File: src/rtl/hazard_pkg.sv
// Shared types and constants for the load-use hazard controller and operand forwarding.
package hazard_pkg;

  typedef enum logic {
    IDLE = 1'b0,
    HOLD = 1'b1
  } hz_state_e;

  // Control word loaded into the DE buffer when a bubble is injected.
  localparam logic [12:0] NOP_CTRL = 13'b0;

  // Forwarding sources are ordered youngest first: index 0 is EM, the highest index is MW.
  localparam int SRC_EM = 0;

  localparam int REM_W = 4;

endpackage

File: src/rtl/hazard_forward_unit_fwd_mux.sv
// NSRC-way priority operand matcher: the youngest matching source wins, else the fall-back operand.
module fwd_mux
  import hazard_pkg::*;
#(
  parameter int DATA_W = 16,
  parameter int RA_W   = 3,
  parameter int NSRC   = 2
) (
  input  logic [RA_W-1:0]        rs_i,
  input  logic [DATA_W-1:0]      fallback_i,
  input  logic [NSRC-1:0]        we_i,
  input  logic [NSRC*RA_W-1:0]   wa_i,
  input  logic [NSRC*DATA_W-1:0] data_i,
  output logic [DATA_W-1:0]      data_o
);

  // Scan oldest to youngest so a younger match overrides any older one.
  always_comb begin
    data_o = fallback_i;
    for (int i = NSRC - 1; i >= SRC_EM; i--) begin
      if (we_i[i] && (wa_i[i*RA_W +: RA_W] == rs_i)) begin
        data_o = data_i[i*DATA_W +: DATA_W];
      end
    end
  end

endmodule

File: src/rtl/hazard_forward_unit.sv
// Execute-stage operand forwarding plus a load-use stall/bubble controller with a saturating stall counter.
module hazard_forward_unit
  import hazard_pkg::*;
#(
  parameter int DATA_W   = 16,
  parameter int RA_W     = 3,
  parameter int NSRC     = 2,
  parameter int LOAD_LAT = 1,
  parameter int CNT_W    = 16
) (
  input  logic                     clk,
  input  logic                     reset,
  input  logic [RA_W-1:0]          ex_rs1,
  input  logic [RA_W-1:0]          ex_rs2,
  input  logic [DATA_W-1:0]        ex_rd1,
  input  logic [DATA_W-1:0]        ex_rd2,
  input  logic [NSRC-1:0]          fwd_we,
  input  logic [NSRC*RA_W-1:0]     fwd_wa,
  input  logic [NSRC*DATA_W-1:0]   fwd_data,
  input  logic                     ex_valid,
  input  logic                     ex_mem_read,
  input  logic [RA_W-1:0]          ex_rd,
  input  logic                     id_valid,
  input  logic                     id_uses_rs2,
  input  logic [RA_W-1:0]          id_rs1,
  input  logic [RA_W-1:0]          id_rs2,
  input  logic                     flush,
  output logic [DATA_W-1:0]        fu_data1,
  output logic [DATA_W-1:0]        fu_data2,
  output logic                     stall,
  output logic                     bubble,
  output logic [CNT_W-1:0]         stall_count
);

  localparam logic [REM_W-1:0] HOLD_INIT = REM_W'(LOAD_LAT - 1);
  localparam logic [CNT_W-1:0] CNT_MAX   = {CNT_W{1'b1}};

  hz_state_e         state_q, state_d;
  logic [REM_W-1:0]  rem_q, rem_d;
  logic [CNT_W-1:0]  cnt_q, cnt_d;
  logic              hit;
  logic              stall_w;

  fwd_mux #(.DATA_W(DATA_W), .RA_W(RA_W), .NSRC(NSRC)) u_fwd1 (
    .rs_i       (ex_rs1),
    .fallback_i (ex_rd1),
    .we_i       (fwd_we),
    .wa_i       (fwd_wa),
    .data_i     (fwd_data),
    .data_o     (fu_data1)
  );

  fwd_mux #(.DATA_W(DATA_W), .RA_W(RA_W), .NSRC(NSRC)) u_fwd2 (
    .rs_i       (ex_rs2),
    .fallback_i (ex_rd2),
    .we_i       (fwd_we),
    .wa_i       (fwd_wa),
    .data_i     (fwd_data),
    .data_o     (fu_data2)
  );

  assign hit = ex_valid & ex_mem_read & id_valid &
               ((ex_rd == id_rs1) | (id_uses_rs2 & (ex_rd == id_rs2)));

  // A flush kills the decode instruction, so it always cancels the stall for that cycle.
  always_comb begin
    stall_w = 1'b0;
    if (!reset) begin
      case (state_q)
        IDLE:    stall_w = hit & ~flush;
        HOLD:    stall_w = ~flush;
        default: stall_w = 1'b0;
      endcase
    end
  end

  assign stall  = stall_w;
  assign bubble = stall_w;

  always_comb begin
    state_d = state_q;
    rem_d   = rem_q;
    case (state_q)
      IDLE: begin
        if (hit && !flush && (LOAD_LAT > 1)) begin
          state_d = HOLD;
          rem_d   = HOLD_INIT;
        end
      end
      HOLD: begin
        if (flush || (rem_q == REM_W'(1))) begin
          state_d = IDLE;
          rem_d   = '0;
        end else begin
          rem_d = rem_q - REM_W'(1);
        end
      end
      default: begin
        state_d = IDLE;
        rem_d   = '0;
      end
    endcase
  end

  assign cnt_d = (stall_w && (cnt_q != CNT_MAX)) ? cnt_q + CNT_W'(1) : cnt_q;

  always_ff @(posedge clk or posedge reset) begin
    if (reset) begin
      state_q <= IDLE;
      rem_q   <= '0;
      cnt_q   <= '0;
    end else begin
      state_q <= state_d;
      rem_q   <= rem_d;
      cnt_q   <= cnt_d;
    end
  end

  assign stall_count = cnt_q;

endmodule

File: config.mk
export PLATFORM = asap7
export DESIGN_NAME = hazard_forward_unit
export DESIGN_NICKNAME = d
export VERILOG_FILES = /design/src/rtl/hazard_pkg.sv /design/src/rtl/hazard_forward_unit_fwd_mux.sv /design/src/rtl/hazard_forward_unit.sv
export SDC_FILE = /design/constraint.sdc
export NUM_CORES = 1
export LEC_CHECK = 0
export ABC_CLOCK_PERIOD_IN_PS = 410
export BUFFER_PORTS_ARGS = -buffer_cell BUFx2_ASAP7_75t_R
export CELL_PAD_IN_SITES_DETAIL_PLACEMENT = 2
export CELL_PAD_IN_SITES_GLOBAL_PLACEMENT = 2
export CORE_MARGIN = 1.2
export CORE_UTILIZATION = 27
export CORNER = TC
export CTS_CLUSTER_SIZE = 12
export DETAILED_ROUTE_END_ITERATION = 12
export PLACE_DENSITY = 0.8
export REMOVE_ABC_BUFFERS = 1
export SLEW_MARGIN = 20
export SYNTH_ARGS = -nofsm -noshare
export SYNTH_HDL_FRONTEND = slang
export SYNTH_SLANG_ARGS = --single-unit
File: constraint.sdc
# times in ps, capacitances in fF
create_clock -name clk -period 410 [get_ports clk]
set_input_delay 102.5 -clock clk [delete_from_list [all_inputs] [get_ports clk]]
set_output_delay 102.5 -clock clk [all_outputs]
set_load 2 [all_outputs]
File: asap7_excerpts/config.mk
# Excerpt of asap7/config.mk
# A value set with ?= is a default, which the design's own settings replace.
export DONT_USE_CELLS          = *x1p*_ASAP7* *xp*_ASAP7*
export DONT_USE_CELLS          += SDF* ICG*
export PLACE_DENSITY ?= 0.60
export MIN_ROUTING_LAYER       ?= M2
export MIN_CLK_ROUTING_LAYER   ?= M4
export MAX_ROUTING_LAYER       ?= M7
File: asap7_excerpts/tech.lef
# Excerpt of asap7/lef/asap7_tech_1x_201209.lef
LAYER M2
  TYPE ROUTING ;
  DIRECTION HORIZONTAL ;
  WIDTH 0.018 ;
  PITCH 0.045 0.036 ;
END M2
LAYER M3
  TYPE ROUTING ;
  DIRECTION VERTICAL ;
  PITCH 0.036 ;
  WIDTH 0.018 ;
END M3
LAYER M4
  TYPE ROUTING ;
  DIRECTION HORIZONTAL ;
  PITCH 0.048 ;
  WIDTH 0.024 ;
END M4
LAYER M5
  TYPE ROUTING ;
  DIRECTION VERTICAL ;
  PITCH 0.048 ;
  WIDTH 0.024 ;
END M5
LAYER M6
  TYPE ROUTING ;
  DIRECTION HORIZONTAL ;
  PITCH 0.064 ;
  WIDTH 0.032 ;
END M6
LAYER M7
  TYPE ROUTING ;
  DIRECTION VERTICAL ;
  PITCH 0.064 ;
  WIDTH 0.032 ;
  TYPE ROUTING ;
  DIRECTION VERTICAL ;
END M7
# Excerpt of asap7/lef/asap7sc7p5t_28_R_1x_220121a.lef
SITE asap7sc7p5t
  CLASS CORE ;
  SIZE 0.054 BY 0.270 ;
END asap7sc7p5t
File: asap7_excerpts/setRC.tcl
# Excerpt of asap7/setRC.tcl
# kohm/um and fF/um, for estimates until the routed wires are extracted.
set_layer_rc -layer M2 -resistance 4.62311E-02 -capacitance 1.84542E-01
set_layer_rc -layer M3 -resistance 3.63251E-02 -capacitance 1.53955E-01
set_layer_rc -layer M4 -resistance 2.03083E-02 -capacitance 1.89434E-01
set_layer_rc -layer M5 -resistance 1.93005E-02 -capacitance 1.71593E-01
set_layer_rc -layer M6 -resistance 1.18619E-02 -capacitance 1.76146E-01
set_layer_rc -layer M7 -resistance 1.25311E-02 -capacitance 1.47030E-01
set_wire_rc -signal -resistance 3.23151E-02 -capacitance 1.73323E-01
set_wire_rc -clock -resistance 5.13971E-02 -capacitance 1.44549E-01
File: asap7_excerpts/cells.lib
/* Parts of the Liberty data used for synthesis and timing (excerpt, values as in the source). It
   holds, for a selection of cell families, the type with the most total area after synthesis of run
   1. Some cells of the worst setup path after layout of run 1 are included. Some of that path's
   arcs have their delay table, in full. Of an arc's conditions, only those that set its delay on
   the path are kept. Further tables are examples, with their first few index points only. Units and
   nominal conditions, the same in each file, are given once. Other cells, attributes and tables are
   omitted. */
/* asap7/lib/NLDM/asap7sc7p5t_AO_RVT_TT_nldm_211120.lib.gz */
library (asap7sc7p5t_AO_RVT_TT_nldm_211120) {
  delay_model : table_lookup;
  capacitive_load_unit (1,ff);
  leakage_power_unit : "1pW";
  time_unit : "1ps";
  voltage_unit : "1V";
  nom_temperature : 25;
  nom_voltage : 0.7;
  operating_conditions (PVT_0P7V_25C) {
    process : 1;
    temperature : 25;
    voltage : 0.7;
  }
  lu_table_template (delay_template_7x7_x1) {
    variable_1 : input_net_transition;
    variable_2 : total_output_net_capacitance;
  }
  power_lut_template (power_template_7x7_x1) {
    variable_1 : input_transition_time;
    variable_2 : total_output_net_capacitance;
  }
  cell (AO21x1_ASAP7_75t_R) {
    area : 0.08748;
    leakage_power () {
      value : 121.333;
    }
    pin (Y) {
      direction : output;
      function : "(A1 * A2) + (B)";
      timing () {
        related_pin : "B";
        timing_sense : positive_unate;
        timing_type : combinational;
        when : "(!A1 * A2)";
        cell_fall (delay_template_7x7_x1) {
          index_1 ("5, 10, 20, 40, 80, 160, 320");
          index_2 ("0.72, 1.44, 2.88, 5.76, 11.52, 23.04, 46.08");
          values ( \
            "20.81, 23.8612, 29.1279, 38.7999, 57.5879, 94.9455, 169.559", \
            "22.0584, 25.1099, 30.3734, 40.0511, 58.8442, 96.2096, 170.819", \
            "24.6174, 27.6486, 32.9208, 42.6057, 61.4042, 98.7667, 173.379", \
            "28.9417, 32.0751, 37.433, 47.1668, 65.987, 103.329, 177.942", \
            "35.149, 38.4277, 43.9538, 53.8348, 72.8262, 110.203, 184.794", \
            "44.1108, 47.6239, 53.3742, 63.4855, 82.4563, 120.003, 194.66", \
            "57.3373, 61.3034, 67.5283, 77.9373, 96.9572, 134.506, 209.271" \
          );
        }
      }
      internal_power () {
        related_pin : "B";
        when : "(!A1 * !A2)";
        rise_power (power_template_7x7_x1) {
          index_1 ("5, 10");
          index_2 ("0.72, 1.44, 2.88");
          values ( \
            "0.101072, 0.105126, 0.108445", \
            "0.096912, 0.100737, 0.104178" \
          );
        }
      }
    }
    pin (A1) {
      direction : input;
      capacitance : 0.556025;
    }
    pin (A2) {
      direction : input;
      capacitance : 0.57002;
    }
    pin (B) {
      direction : input;
      capacitance : 0.570737;
    }
  }
}
/* asap7/lib/NLDM/asap7sc7p5t_INVBUF_RVT_TT_nldm_220122.lib.gz */
library (asap7sc7p5t_INVBUF_RVT_TT_nldm_211120) {
  lu_table_template (delay_template_7x7_x1) {
    variable_1 : input_net_transition;
    variable_2 : total_output_net_capacitance;
  }
  cell (BUFx12f_ASAP7_75t_R) {
    area : 0.26244;
    pin (Y) {
      direction : output;
      function : "A";
      timing () {
        related_pin : "A";
        timing_sense : positive_unate;
        timing_type : combinational;
        cell_fall (delay_template_7x7_x1) {
          index_1 ("5, 10, 20, 40, 80, 160, 320");
          index_2 ("5.76, 11.52, 23.04, 46.08, 92.16, 184.32, 368.64");
          values ( \
            "16.2531, 18.6136, 22.5512, 29.5339, 42.7988, 68.9533, 121.104", \
            "18.1214, 20.4883, 24.4453, 31.4325, 44.7167, 70.8636, 122.995", \
            "21.6225, 23.9807, 27.9103, 34.9016, 48.1752, 74.3416, 126.496", \
            "27.5888, 30.0249, 34.0631, 41.1239, 54.4568, 80.5981, 132.747", \
            "35.7581, 38.3931, 42.6129, 49.87, 63.2443, 89.4197, 141.538", \
            "46.9161, 49.8208, 54.4359, 61.9201, 75.4442, 101.596, 153.748", \
            "62.2664, 65.6266, 70.7808, 78.7848, 92.6449, 118.666, 170.649" \
          );
        }
      }
    }
    pin (A) {
      direction : input;
      capacitance : 2.34288;
    }
  }
  cell (BUFx2_ASAP7_75t_R) {
    area : 0.0729;
    leakage_power () {
      value : 136.426;
    }
    pin (Y) {
      direction : output;
      function : "A";
    }
    pin (A) {
      direction : input;
      capacitance : 0.534279;
    }
  }
}
/* asap7/lib/NLDM/asap7sc7p5t_SEQ_RVT_TT_nldm_220123.lib */
library (asap7sc7p5t_SEQ_RVT_TT_nldm_220123) {
  power_lut_template (passive_power_template_7x1) {
    variable_1 : input_transition_time;
  }
  cell (DFFASRHQNx1_ASAP7_75t_R) {
    area : 0.37908;
    leakage_power () {
      value : 288.555;
    }
    pin (QN) {
      direction : output;
      function : "IQN";
    }
    pin (CLK) {
      direction : input;
      capacitance : 0.462899;
      internal_power () {
        when : "(!D * !RESETN * !SETN * !QN)";
        rise_power (passive_power_template_7x1) {
          index_1 ("5, 10");
          values ( \
            "0.267014, 0.264108" \
          );
        }
      }
    }
    pin (D) {
      direction : input;
      capacitance : 0.561679;
    }
    pin (RESETN) {
      direction : input;
      capacitance : 0.73979;
    }
    pin (SETN) {
      direction : input;
      capacitance : 1.07945;
    }
    ff (IQN,IQNN) {
      clear : "!SETN";
      clocked_on : "CLK";
      next_state : "!D";
      preset : "!RESETN";
    }
  }
}
/* asap7/lib/NLDM/asap7sc7p5t_SIMPLE_RVT_TT_nldm_211120.lib.gz */
library (asap7sc7p5t_SIMPLE_RVT_TT_nldm_211120) {
  cell (AND5x1_ASAP7_75t_R) {
    area : 0.11664;
    leakage_power () {
      value : 82.2591;
    }
    pin (Y) {
      direction : output;
      function : "(A * B * C * D * E)";
    }
    pin (A) {
      direction : input;
      capacitance : 0.515454;
    }
    pin (B) {
      direction : input;
      capacitance : 0.467662;
    }
    pin (C) {
      direction : input;
      capacitance : 0.466734;
    }
    pin (D) {
      direction : input;
      capacitance : 0.468173;
    }
    pin (E) {
      direction : input;
      capacitance : 0.505024;
    }
  }
  cell (XOR2x2_ASAP7_75t_R) {
    area : 0.16038;
    leakage_power () {
      value : 239.295;
    }
    pin (Y) {
      direction : output;
      function : "(A * !B) + (!A * B)";
    }
    pin (A) {
      direction : input;
      capacitance : 0.920837;
    }
    pin (B) {
      direction : input;
      capacitance : 0.972031;
    }
  }
}
* Word-level counts from Yosys, hierarchy flattened
Cells that the tools add are included.
Storage, ports and cells: output and inout bits 50, bits of input ports 94, flip-flop bits (word level) 21, logic and storage cells 36
Operators by class: add/sub/neg operators 2, reduce and logical (&&, ||, !) cells 6, bitwise logic cells 8, equal/unequal tests 8, muxes and demuxes 9
Operators with widths (number):
- $mux 16 | 4
- $eq 3x3->1 | 6
- $add 16x1->16 const B | 1
- $ne 16x16->1 const B | 1
- $and 1x1->1 | 5
- $logic_and 1x1->1 | 5
- $eq 4x1->1 const B | 1
- $mux 4 | 1
- $sub 4x1->4 const B | 1
- $mux 1 | 3
- $not 1->1 | 2
- $pmux 1 s2 | 1
- $logic_or 1x1->1 | 1
- $or 1x1->1 | 1

* Logic depth before layout (Yosys ltp)
Gate-level depths: netlist of run 1.
depth after elaboration 8, gate-level depth with buffers 6, mapped depth without buffers 5

* Cells and area by module
A second synthesis of run 1 with hierarchy kept.
Unflattened totals: cells, all modules 253, area total of the unflattened synthesis 32.834 µm²
Modules (own cells, without submodules):
- hazard_forward_unit | seq. area each 7.961 µm², cells each 119, times used 1, area an instance 17.554 µm²
- fwd_mux | seq. area each 0.000 µm², cells each 67, times used 2, area an instance 7.640 µm²

* Worst setup path before layout of run 1
Ideal clock, no wire load.
path kind input to output, start input ex_rs1[0], end output fu_data1[10], data arrival time 283.9 ps, path buffers 1, required time 307.5 ps, stages 6, path slack 23.6 ps, path through XOR2x2 -> OR4x1 -> BUFx2 -> AO21x1 -> AND2x2 -> AO21x1
Between the ends: cells in the longest elaborated chain, start to end 4, elaborated cells on any way between the ends 6, those cells by class 2 x eq/ne; 2 x mux; 2 x reduce/logical
Ends and longest elaborated chain:
- from (decl) | line hazard_forward_unit.sv:13 | input logic [RA_W-1:0] ex_rs1,
- $eq 3x3->1 | line hazard_forward_unit_fwd_mux.sv:21 | if (we_i[i] && (wa_i[i*RA_W +: RA_W] == rs_i)) begin
- $logic_and 1x1->1 | line hazard_forward_unit_fwd_mux.sv:21
- $mux 16 | line hazard_forward_unit_fwd_mux.sv:21
- $mux 16 * | line hazard_forward_unit_fwd_mux.sv:21
- to (decl) | line hazard_forward_unit.sv:28 | output logic [DATA_W-1:0] fu_data1,
Mark *: on every way between the ends. The rest lies on a longest branch, timed or not.

* Worst setup path after layout of run 1
start input fwd_wa[4], end output fu_data2[1]
Between the ends: cells in the longest elaborated chain, start to end 4
Ends and longest elaborated chain:
- from (decl) | line hazard_forward_unit.sv:18 | input logic [NSRC*RA_W-1:0] fwd_wa,
- $eq 3x3->1 | line hazard_forward_unit_fwd_mux.sv:21
- $logic_and 1x1->1 | line hazard_forward_unit_fwd_mux.sv:21
- $mux 16 (2 in a row) | line hazard_forward_unit_fwd_mux.sv:21
- to (decl) | line hazard_forward_unit.sv:29 | output logic [DATA_W-1:0] fu_data2,
Every way passes these cells.

* Use of the excerpt's cells after synthesis of run 1
Cells by type:
- DFFASRHQNx1 | number 21, area 7.961 µm²
- AO21x1 | number 65, area 5.686 µm²
- AND5x1 | number 32, area 3.732 µm²
- XOR2x2 | number 16, area 2.566 µm²
- BUFx2 | number 16, area 1.166 µm²
- types not in the excerpt (24) | number 135, area 13.705 µm²
- total | number 285, area 34.817 µm²

* Cell delays on the worst setup path of the routed design of run 1
Loads are pin plus wire capacitance. Wire resistance can move a delay away from a plain table lookup.
Start of the path: path kind input to output, arrival at the input port 102.5 ps
Arc by arc:
- BUFx12f | timing arc A -> Y, edge in and out fall -> fall, wire delay to the input 0.2 ps, input transition 0.5 ps, fanout 4, load 4.07 fF, arc delay 13.8 ps
- XOR2x2 | timing arc B -> Y, edge in and out fall -> fall, wire delay to the input 0.4 ps, input transition 7.5 ps, fanout 1, load 0.79 fF, arc delay 25.3 ps
- OR4x1 | timing arc D -> Y, edge in and out fall -> fall, wire delay to the input 0.1 ps, input transition 9.5 ps, fanout 2, load 3.09 fF, arc delay 48.9 ps
- BUFx6f | timing arc A -> Y, edge in and out fall -> fall, wire delay to the input 0.3 ps, input transition 30.9 ps, fanout 8, load 6.64 fF, arc delay 27.1 ps
- AO21x1 | timing arc A2 -> Y, edge in and out fall -> fall, wire delay to the input 0.6 ps, input transition 13.5 ps, fanout 1, load 0.79 fF, arc delay 21.6 ps
- AND2x2 | timing arc B -> Y, edge in and out fall -> fall, wire delay to the input 0.1 ps, input transition 10.3 ps, fanout 1, load 0.72 fF, arc delay 19.2 ps
- AO21x1 | timing arc B -> Y, edge in and out fall -> fall, wire delay to the input 0.1 ps, input transition 7.6 ps, fanout 1, load 0.81 fF, arc delay 21.8 ps
- BUFx2 | timing arc A -> Y, edge in and out fall -> fall, wire delay to the input 0.1 ps, input transition 10.4 ps, fanout 1, load 2.35 fF, arc delay 22.1 ps
At the end point: data arrival time 304.4 ps, required time 307.5 ps, path slack 3.1 ps

==> flow_summary.ini, run 1 <==
[setup_path]
setup.reg_to_reg.worst_slack_ps = 95
required_time_of_the_critical_path_ps = 308
crit_type = input port to output pin
worstPathArrival_ps = 304
cp_common_cell = AO21x1
worst_path_largest_cell_delay_ps = 49
crit_buf_inv = 3
timing.critical_path.from_type = input port
path_max_fanout = 8
cp_top_family = simple AND/OR/NAND/NOR gates
cp-end-kind = output pin
slowest_cell_on_crit_path = OR4x1
r2r-start = stall_count[0]
path_cells = BUFx12f, XOR2x2, OR4x1, BUFx6f, AO21x1, AND2x2, AO21x1, BUFx2
crit_path_start = fwd_wa[4]

[power_and_ir_drop]
seq_power_share = 0.264
cellInternalPower_mw = 0.139
sw_frac_of_total = 0.381
power.density_cell_area_mw_per_mm2 = 4430
combPwrFrac = 0.579
maximum_vdd_drop_mv = 2.55
net-switching-power_mw = 0.0855
clkPwrFrac = 0.157
total_power_mw = 0.224
total_leakage_power_nw = 40.6

[timing]
fin_crit_sh = 0.992
report.final.hold_viol_count = 0
setup-tns-final_ps = 0
final_period_minus_worst_setup_slack_ps = 407
slew_at_the_pin_closest_to_its_max_slew_limit_ps = 185
rsz0062_at_grt = true
setup_viol = 0
report.final.slew_viol_count = 0
fmax_ghz = 2.46
clock-skew-final_ps = 3.06
maxSlewHeadroom = 0.423

[final_layout]
antenna_cells_inserted = 0
layout.core_utilization = 0.405
postLayoutCellArea_um2 = 50.6
drive_gt1_frac = 0.516
syn2layout_area_growth_pct = 45.2
final_nets = 539
fillCellCount = 818
area_of_combinational_cells_with_multiple_inputs_um2 = 24.3
sequential_cell_area_um2 = 7.96
finalNonFillerCells = 526

[global_routing]
vias_in_the_first_global_route = 3645
track_usage = 0.0796
grt_start_max_net_pins = 33
global_route_wire_length_before_repair_um = 1950
gr-total-overflow = 0

[detailed_routing]
avgRoutedWirePerCell_um = 2.48
postRouteAntennaNets = 0
route.final.wire_length_um = 1300
wl_m4_um = 141
drc_violation_count_after_routing = 0
wirelength_m2_um = 444
first_pass_iters = 3
post_drt_via_cell_ratio = 6.80
length_of_routed_m3_wiring_um = 597
drt_first_iter_violations = 47
routed.top_layer = M5
dr_total_vias = 3576

[flow_run]
drv_cap = 0

[floorplanning]
die-area_um2 = 189
floorplan.core_area_um2 = 125
design.portCount = 144
die_x_um = 13.8
fp-row-count = 41
initial_utilization = 0.279
die_y_um = 13.8

[placed_design]
dpl.hpwl_um = 1040
dpl-instance-area_um2 = 48.1
dpl.cell_count = 520
gp_congestion = 0.567
io_buffer_count = 143

[clock_tree]
cts.htree.levels = 1
cts-root-to-sink-buffers = 2
cts_sinks = 21
cts.hold.buffers_added = 0
cts_tree = done
cts_made_buffers = 3
worst_setup_hold_path_clk_slew_ps = 24
cts.root.buffer_cell = BUFx4
worst_skew_pair.late_latency_ps = 53

[synthesis]
yosysWarningCount = 1
netlist_top_cells_area = DFFASRHQNx1 23%, AO21x1 16%, AND5x1 11%
gate_count_of_the_mapped_netlist = 285
synthMostInstantiatedCell = AO21x1
synth_top_cell_by_area = DFFASRHQNx1
postSynth.topFlopCell = DFFASRHQNx1
async_reset_ff_frac = 1.00
post_synth_instance_area_um2 = 34.8
postSynthAreaPerCell_um2 = 0.122
synth_top_cells_by_count = 65 x AO21x1, 32 x AND2x2, 32 x AND5x1, 24 x INVx1, 21 x DFFASRHQNx1
post-synth-top-area-fraction = 0.229
synth.lib_cells_used.distinct = 29
seq_area_frac_synth = 0.229
synth.ff_latch_count = 21

[min_path]
worst_hold_startpoint = rem_q[3]
hp-class = register to register

[status]
run_status = finished, final reports clean
## cells by family after synthesis
| kind of cell | after synthesis | share of synthesized area |
|---|---|---|
| DFF | 21 | 0.229 |
| other | 1 | 0.00126 |
| xor gates and xnor gates | 38 | 0.179 |
| buffers and inverters | 42 | 0.0720 |
| and+or+nand+nor | 109 | 0.322 |
| AOI/OAI and AO/OA | 74 | 0.197 |
## worst register-to-register path, stage by stage, from the launching register on
cell,delay (ps)
DFFASRHQNx1,84
OR5x1,59
OR5x1,61
NOR2x2,33
OR5x1,39
XNOR2x2,24
## metal layers
metal,up-vias,global-route usage
M1,1327,-
M2,1887,0.154
M3,247,0.155
M4,115,0.0367
M5,0,0.0464
M6,0,0
M7,-,0
## cells in the final DEF (no fill, tap or decap), types with 2 or more instances in the layout
cell type / count
BUFx2: 113
AO21x1: 65
AND5x1: 32
AND2x2: 32
INVx1: 24
BUFx3: 23
DFFASRHQNx1: 21
TIEHIx1: 21
XOR2x2: 16
XNOR2x2: 13
OR3x1: 12
BUFx6f: 10
OR4x1: 9
XNOR2x1: 9
OR5x1: 7
BUFx12f: 7
OA21x2: 3
OAI21x1: 3
NAND2x1: 3
BUFx4: 3
OR3x2: 2
OR2x2: 2
OAI22x1: 2
AND3x1: 2
NOR3x1: 2
## stage by stage
stage	setup slack (ps)	hold slack, ps
5_1_grt	-2.23	64.3
3_3_place_gp	-0.580	63.7
6_report	3.11	64.5
2_1_floorplan	32.6	59.9
4_1_cts	0.0228	64.3
3_5_place_dp	-3.58	66.6
## timing repair
item | CTS | global route
cloned | 2 | 0
resized for setup | 30 | 29
setup buffers | 0 | 0
pin swaps | 16 | 10
endpoints found under the setup margin | 26 | 27
## registers in the layout, indices dropped and copies added (netlist names)
| signal | flops |
|---|---|
| stall_count | 16 |
| state_q | 1 |
| rem_q | 4 |
## power by group through the flow
stage               clock network [mW]  registers (mW)  logic (mW)
floorplan                            0          0.0592      0.0741
detailed placement                   0          0.0606       0.122
global placement                     0          0.0603       0.121
finish                          0.0352          0.0591       0.130
global route                    0.0378          0.0597       0.136
CTS                             0.0357          0.0592       0.126
## path summary, 6_finish.rpt
check,to,cells past startpoint
worst max-delay path,fu_data2[1],8
worst min-delay path,rem_q[3],1
worst max register to register,stall_count[11],5
worst min register to register,rem_q[3],1
max in group asynchronous,stall_count[7],2
min in group asynchronous,stall_count[4],2
## area by class of cell
cell class / instances / area share
clock inverters: 1 / 0.00173
inverters: 24 / 0.0208
repair buffers: 153 / 0.268
clock buffers: 3 / 0.00606
flip-flops and latches: 21 / 0.157
tie cells: 21 / 0.0182
well taps: 82 / 0.0473
multi-input cells: 221 / 0.481
Power figures use the tool's default switching activity.
==> inputs of run 2 (changes only) <==
--- a/config.mk
+++ b/config.mk
@@ -19,4 +19,6 @@
 export SLEW_MARGIN = 20
 export SYNTH_ARGS = -nofsm -noshare
 export SYNTH_HDL_FRONTEND = slang
+export SYNTH_HIERARCHICAL = 1
+export SYNTH_MINIMUM_KEEP_SIZE = 0
 export SYNTH_SLANG_ARGS = --single-unit
==> run 2 against run 1 <==
Against the previous run: synthesized cell count decreased by 11%; clock skew decreased by 0.38 ps; sequential share of layout area increased by 1.4 points; setup slack improved by 2.6 ps; sequential power increased by 23%; clock-buffer cell count increased by 1; global-route usage decreased by 0.66 points; critical path type unchanged; critical endpoint is now fu_data2[13]; largest cell class unchanged; largest power group unchanged; highest routed layer unchanged.
==> flow_summary.ini, run 2 <==
[clock_tree]
cts_made_buffers = 3
worst_setup_hold_path_clk_slew_ps = 23
cts_sinks = 21
cts-resized-gates = 0
worst_skew_pair.late_latency_ps = 52
cts.htree.levels = 1
post_cts.repair.setup_buffers = 0
cts_tree = done
cts.hold.buffers_added = 0
cts-root-to-sink-buffers = 2
cts.root.buffer_cell = BUFx4

[global_routing]
grt_start_max_net_pins = 22
global_route_wire_length_before_repair_um = 1690
gr-total-overflow = 0
vias_in_the_first_global_route = 3363
track_usage = 0.0730

[synthesis]
yosysWarningCount = 34
synth_top_cells_by_count = 36 x AO21x1, 35 x AND2x2, 32 x OA22x2, 27 x INVx1, 22 x XNOR2x2
postSynth.topFlopCell = DFFASRHQNx1
synth_top_cell_by_area = DFFASRHQNx1
seq_area_frac_synth = 0.242
netlist_top_cells_area = DFFASRHQNx1 24%, OA22x2 14%, XNOR2x2 11%
async_reset_ff_frac = 1.00
post_synth_instance_area_um2 = 32.8
synthMostInstantiatedCell = AO21x1
synth.ff_latch_count = 21
postSynthAreaPerCell_um2 = 0.130
synth.lib_cells_used.distinct = 31
post-synth-top-area-fraction = 0.242
gate_count_of_the_mapped_netlist = 253

[setup_path]
timing.critical_path.from_type = input port
cp-end-kind = output pin
logic_depth_of_the_worst_path_buffers_included = 6
r2r-start = stall_count[8]
slowest_cell_on_crit_path = AND4x2
cp_common_cell = BUFx2
required_time_of_the_critical_path_ps = 308
crit_type = input port to output pin
path_max_fanout = 16
cp_top_family = simple AND/OR/NAND/NOR gates
path_cells = BUFx2, XNOR2x2, AND4x2, AO21x1, OA22x2, BUFx2
r2r.worst_path.cells = 5
crit_buf_inv = 2
worst_path_largest_cell_delay_ps = 64
worstPathArrival_ps = 302
crit_path_start = fwd_wa[3]

[detailed_routing]
dr_total_vias = 3161
avgRoutedWirePerCell_um = 2.30
wl_m4_um = 86
drt_first_iter_violations = 52
postRouteAntennaNets = 0
route.final.wire_length_um = 1140
wirelength_m2_um = 362
length_of_routed_m3_wiring_um = 517
first_pass_iters = 4
drc_violation_count_after_routing = 0
post_drt_via_cell_ratio = 6.40

[floorplanning]
die_y_um = 13.4
floorplan.core_area_um2 = 118
die-area_um2 = 180
fp-row-count = 40
design.portCount = 144
die_x_um = 13.4
initial_utilization = 0.277

[power_and_ir_drop]
total_power_mw = 0.245
maximum_vdd_drop_mv = 3.05
power.density_cell_area_mw_per_mm2 = 5280
total_leakage_power_nw = 37.6

[timing]
worst_hold_slack_ps = 61.6
report.final.hold_viol_count = 0
slew_at_the_pin_closest_to_its_max_slew_limit_ps = 187
fin_ws_ps = 5.71
report.final.slew_viol_count = 0
fin_crit_sh = 0.986
fmax_ghz = 2.47
final_period_minus_worst_setup_slack_ps = 404
rsz0062_at_grt = false
clock-skew-final_ps = 2.69
setup_viol = 0
maxSlewHeadroom = 0.416

[final_layout]
final_common_cell = BUFx2
antenna_cells_inserted = 0
syn2layout_area_growth_pct = 41.0
final_nets = 509
postLayoutCellArea_um2 = 46.3
layout.core_utilization = 0.391
drive_gt1_frac = 0.614
largest_register_ffs = 16
final_cell_mix = 144 x BUFx2, 36 x AO21x1, 35 x AND2x2, 32 x OA22x2, 27 x INVx1

[min_path]
min_delay_path_depth = 1
hp-class = register to register
worst_hold_startpoint = stall_count[13]

[placed_design]
place_ws_ps = -1.03
io_buffer_count = 143
gp_congestion = 0.546
dpl-instance-area_um2 = 45.7
dpl.hpwl_um = 934

[flow_run]
drv_cap = 0

[status]
run_status = finished, final reports clean
[run 2: cell count changes after synthesis, sizes merged, moves of 8 or more]
cell	change
AND4	+12
AO21	-29
OA22	+32
XOR2	-10
XNOR2	+9
OR3	-8
AND5	-29
[run 2: logic make-up (layout without fill, tap and decap cells)]
group | after synthesis | in the layout | share of synthesized area
XOR/XNOR | 37 | 37 | 0.186
buffers and inverters | 39 | 178 | 0.0733
other | 1 | 21 | 0.00133
AO/OA/AOI/OAI | 75 | 75 | 0.265
AND/OR/NAND/NOR | 80 | 82 | 0.232
flip-flops | 21 | 21 | 0.242
[run 2: repair_timing]
item	4_1_cts	5_1_grt
setup endpoints to repair	23	32
pin swaps	2	2
cloned	0	2
[run 2: stage by stage]
stage	std cells	setup TNS [ps]
2_1_floorplan	262	0
3_3_place_gp	488	0
3_5_place_dp	488	-9.36
4_1_cts	492	0
5_1_grt	494	0
6_report	494	0
[run 2: path summary, 6_finish.rpt]
path | endpoint | slack (ps)
max | fu_data2[13] | 6
min | stall_count[13] | 62
max reg2reg | stall_count[10] | 65
min reg2reg | stall_count[13] | 62
max in group asynchronous | rem_q[3] | 281
min in group asynchronous | stall_count[0] | 91
[run 2: routing by layer]
layer  global-route usage  up-vias  part of all wire
M1                      -     1180                 -
M2                  0.133     1622              0.32
M3                  0.143      225              0.45
M4                 0.0226      134             0.076
M5                 0.0620        0              0.15
M6                      0        0                 0
M7                      0        -                 0
[run 2: power by group]
group          internal, mW  switching, mW
Combinational        0.0739         0.0639
Clock                0.0157         0.0187
Sequential           0.0626        0.00982
[run 2: final cells by class]
| cell class | count | area (um2) |
|---|---|---|
| Fill cell | 797 | 72.1 |
| Multi-Input combinational cell | 194 | 22.6 |
| Timing Repair Buffer | 146 | 10.8 |
| Sequential cell | 21 | 7.96 |
| Tap cell | 80 | 2.33 |
| Inverter | 28 | 1.28 |
| Tie cell | 21 | 0.919 |
| Clock buffer | 4 | 0.379 |
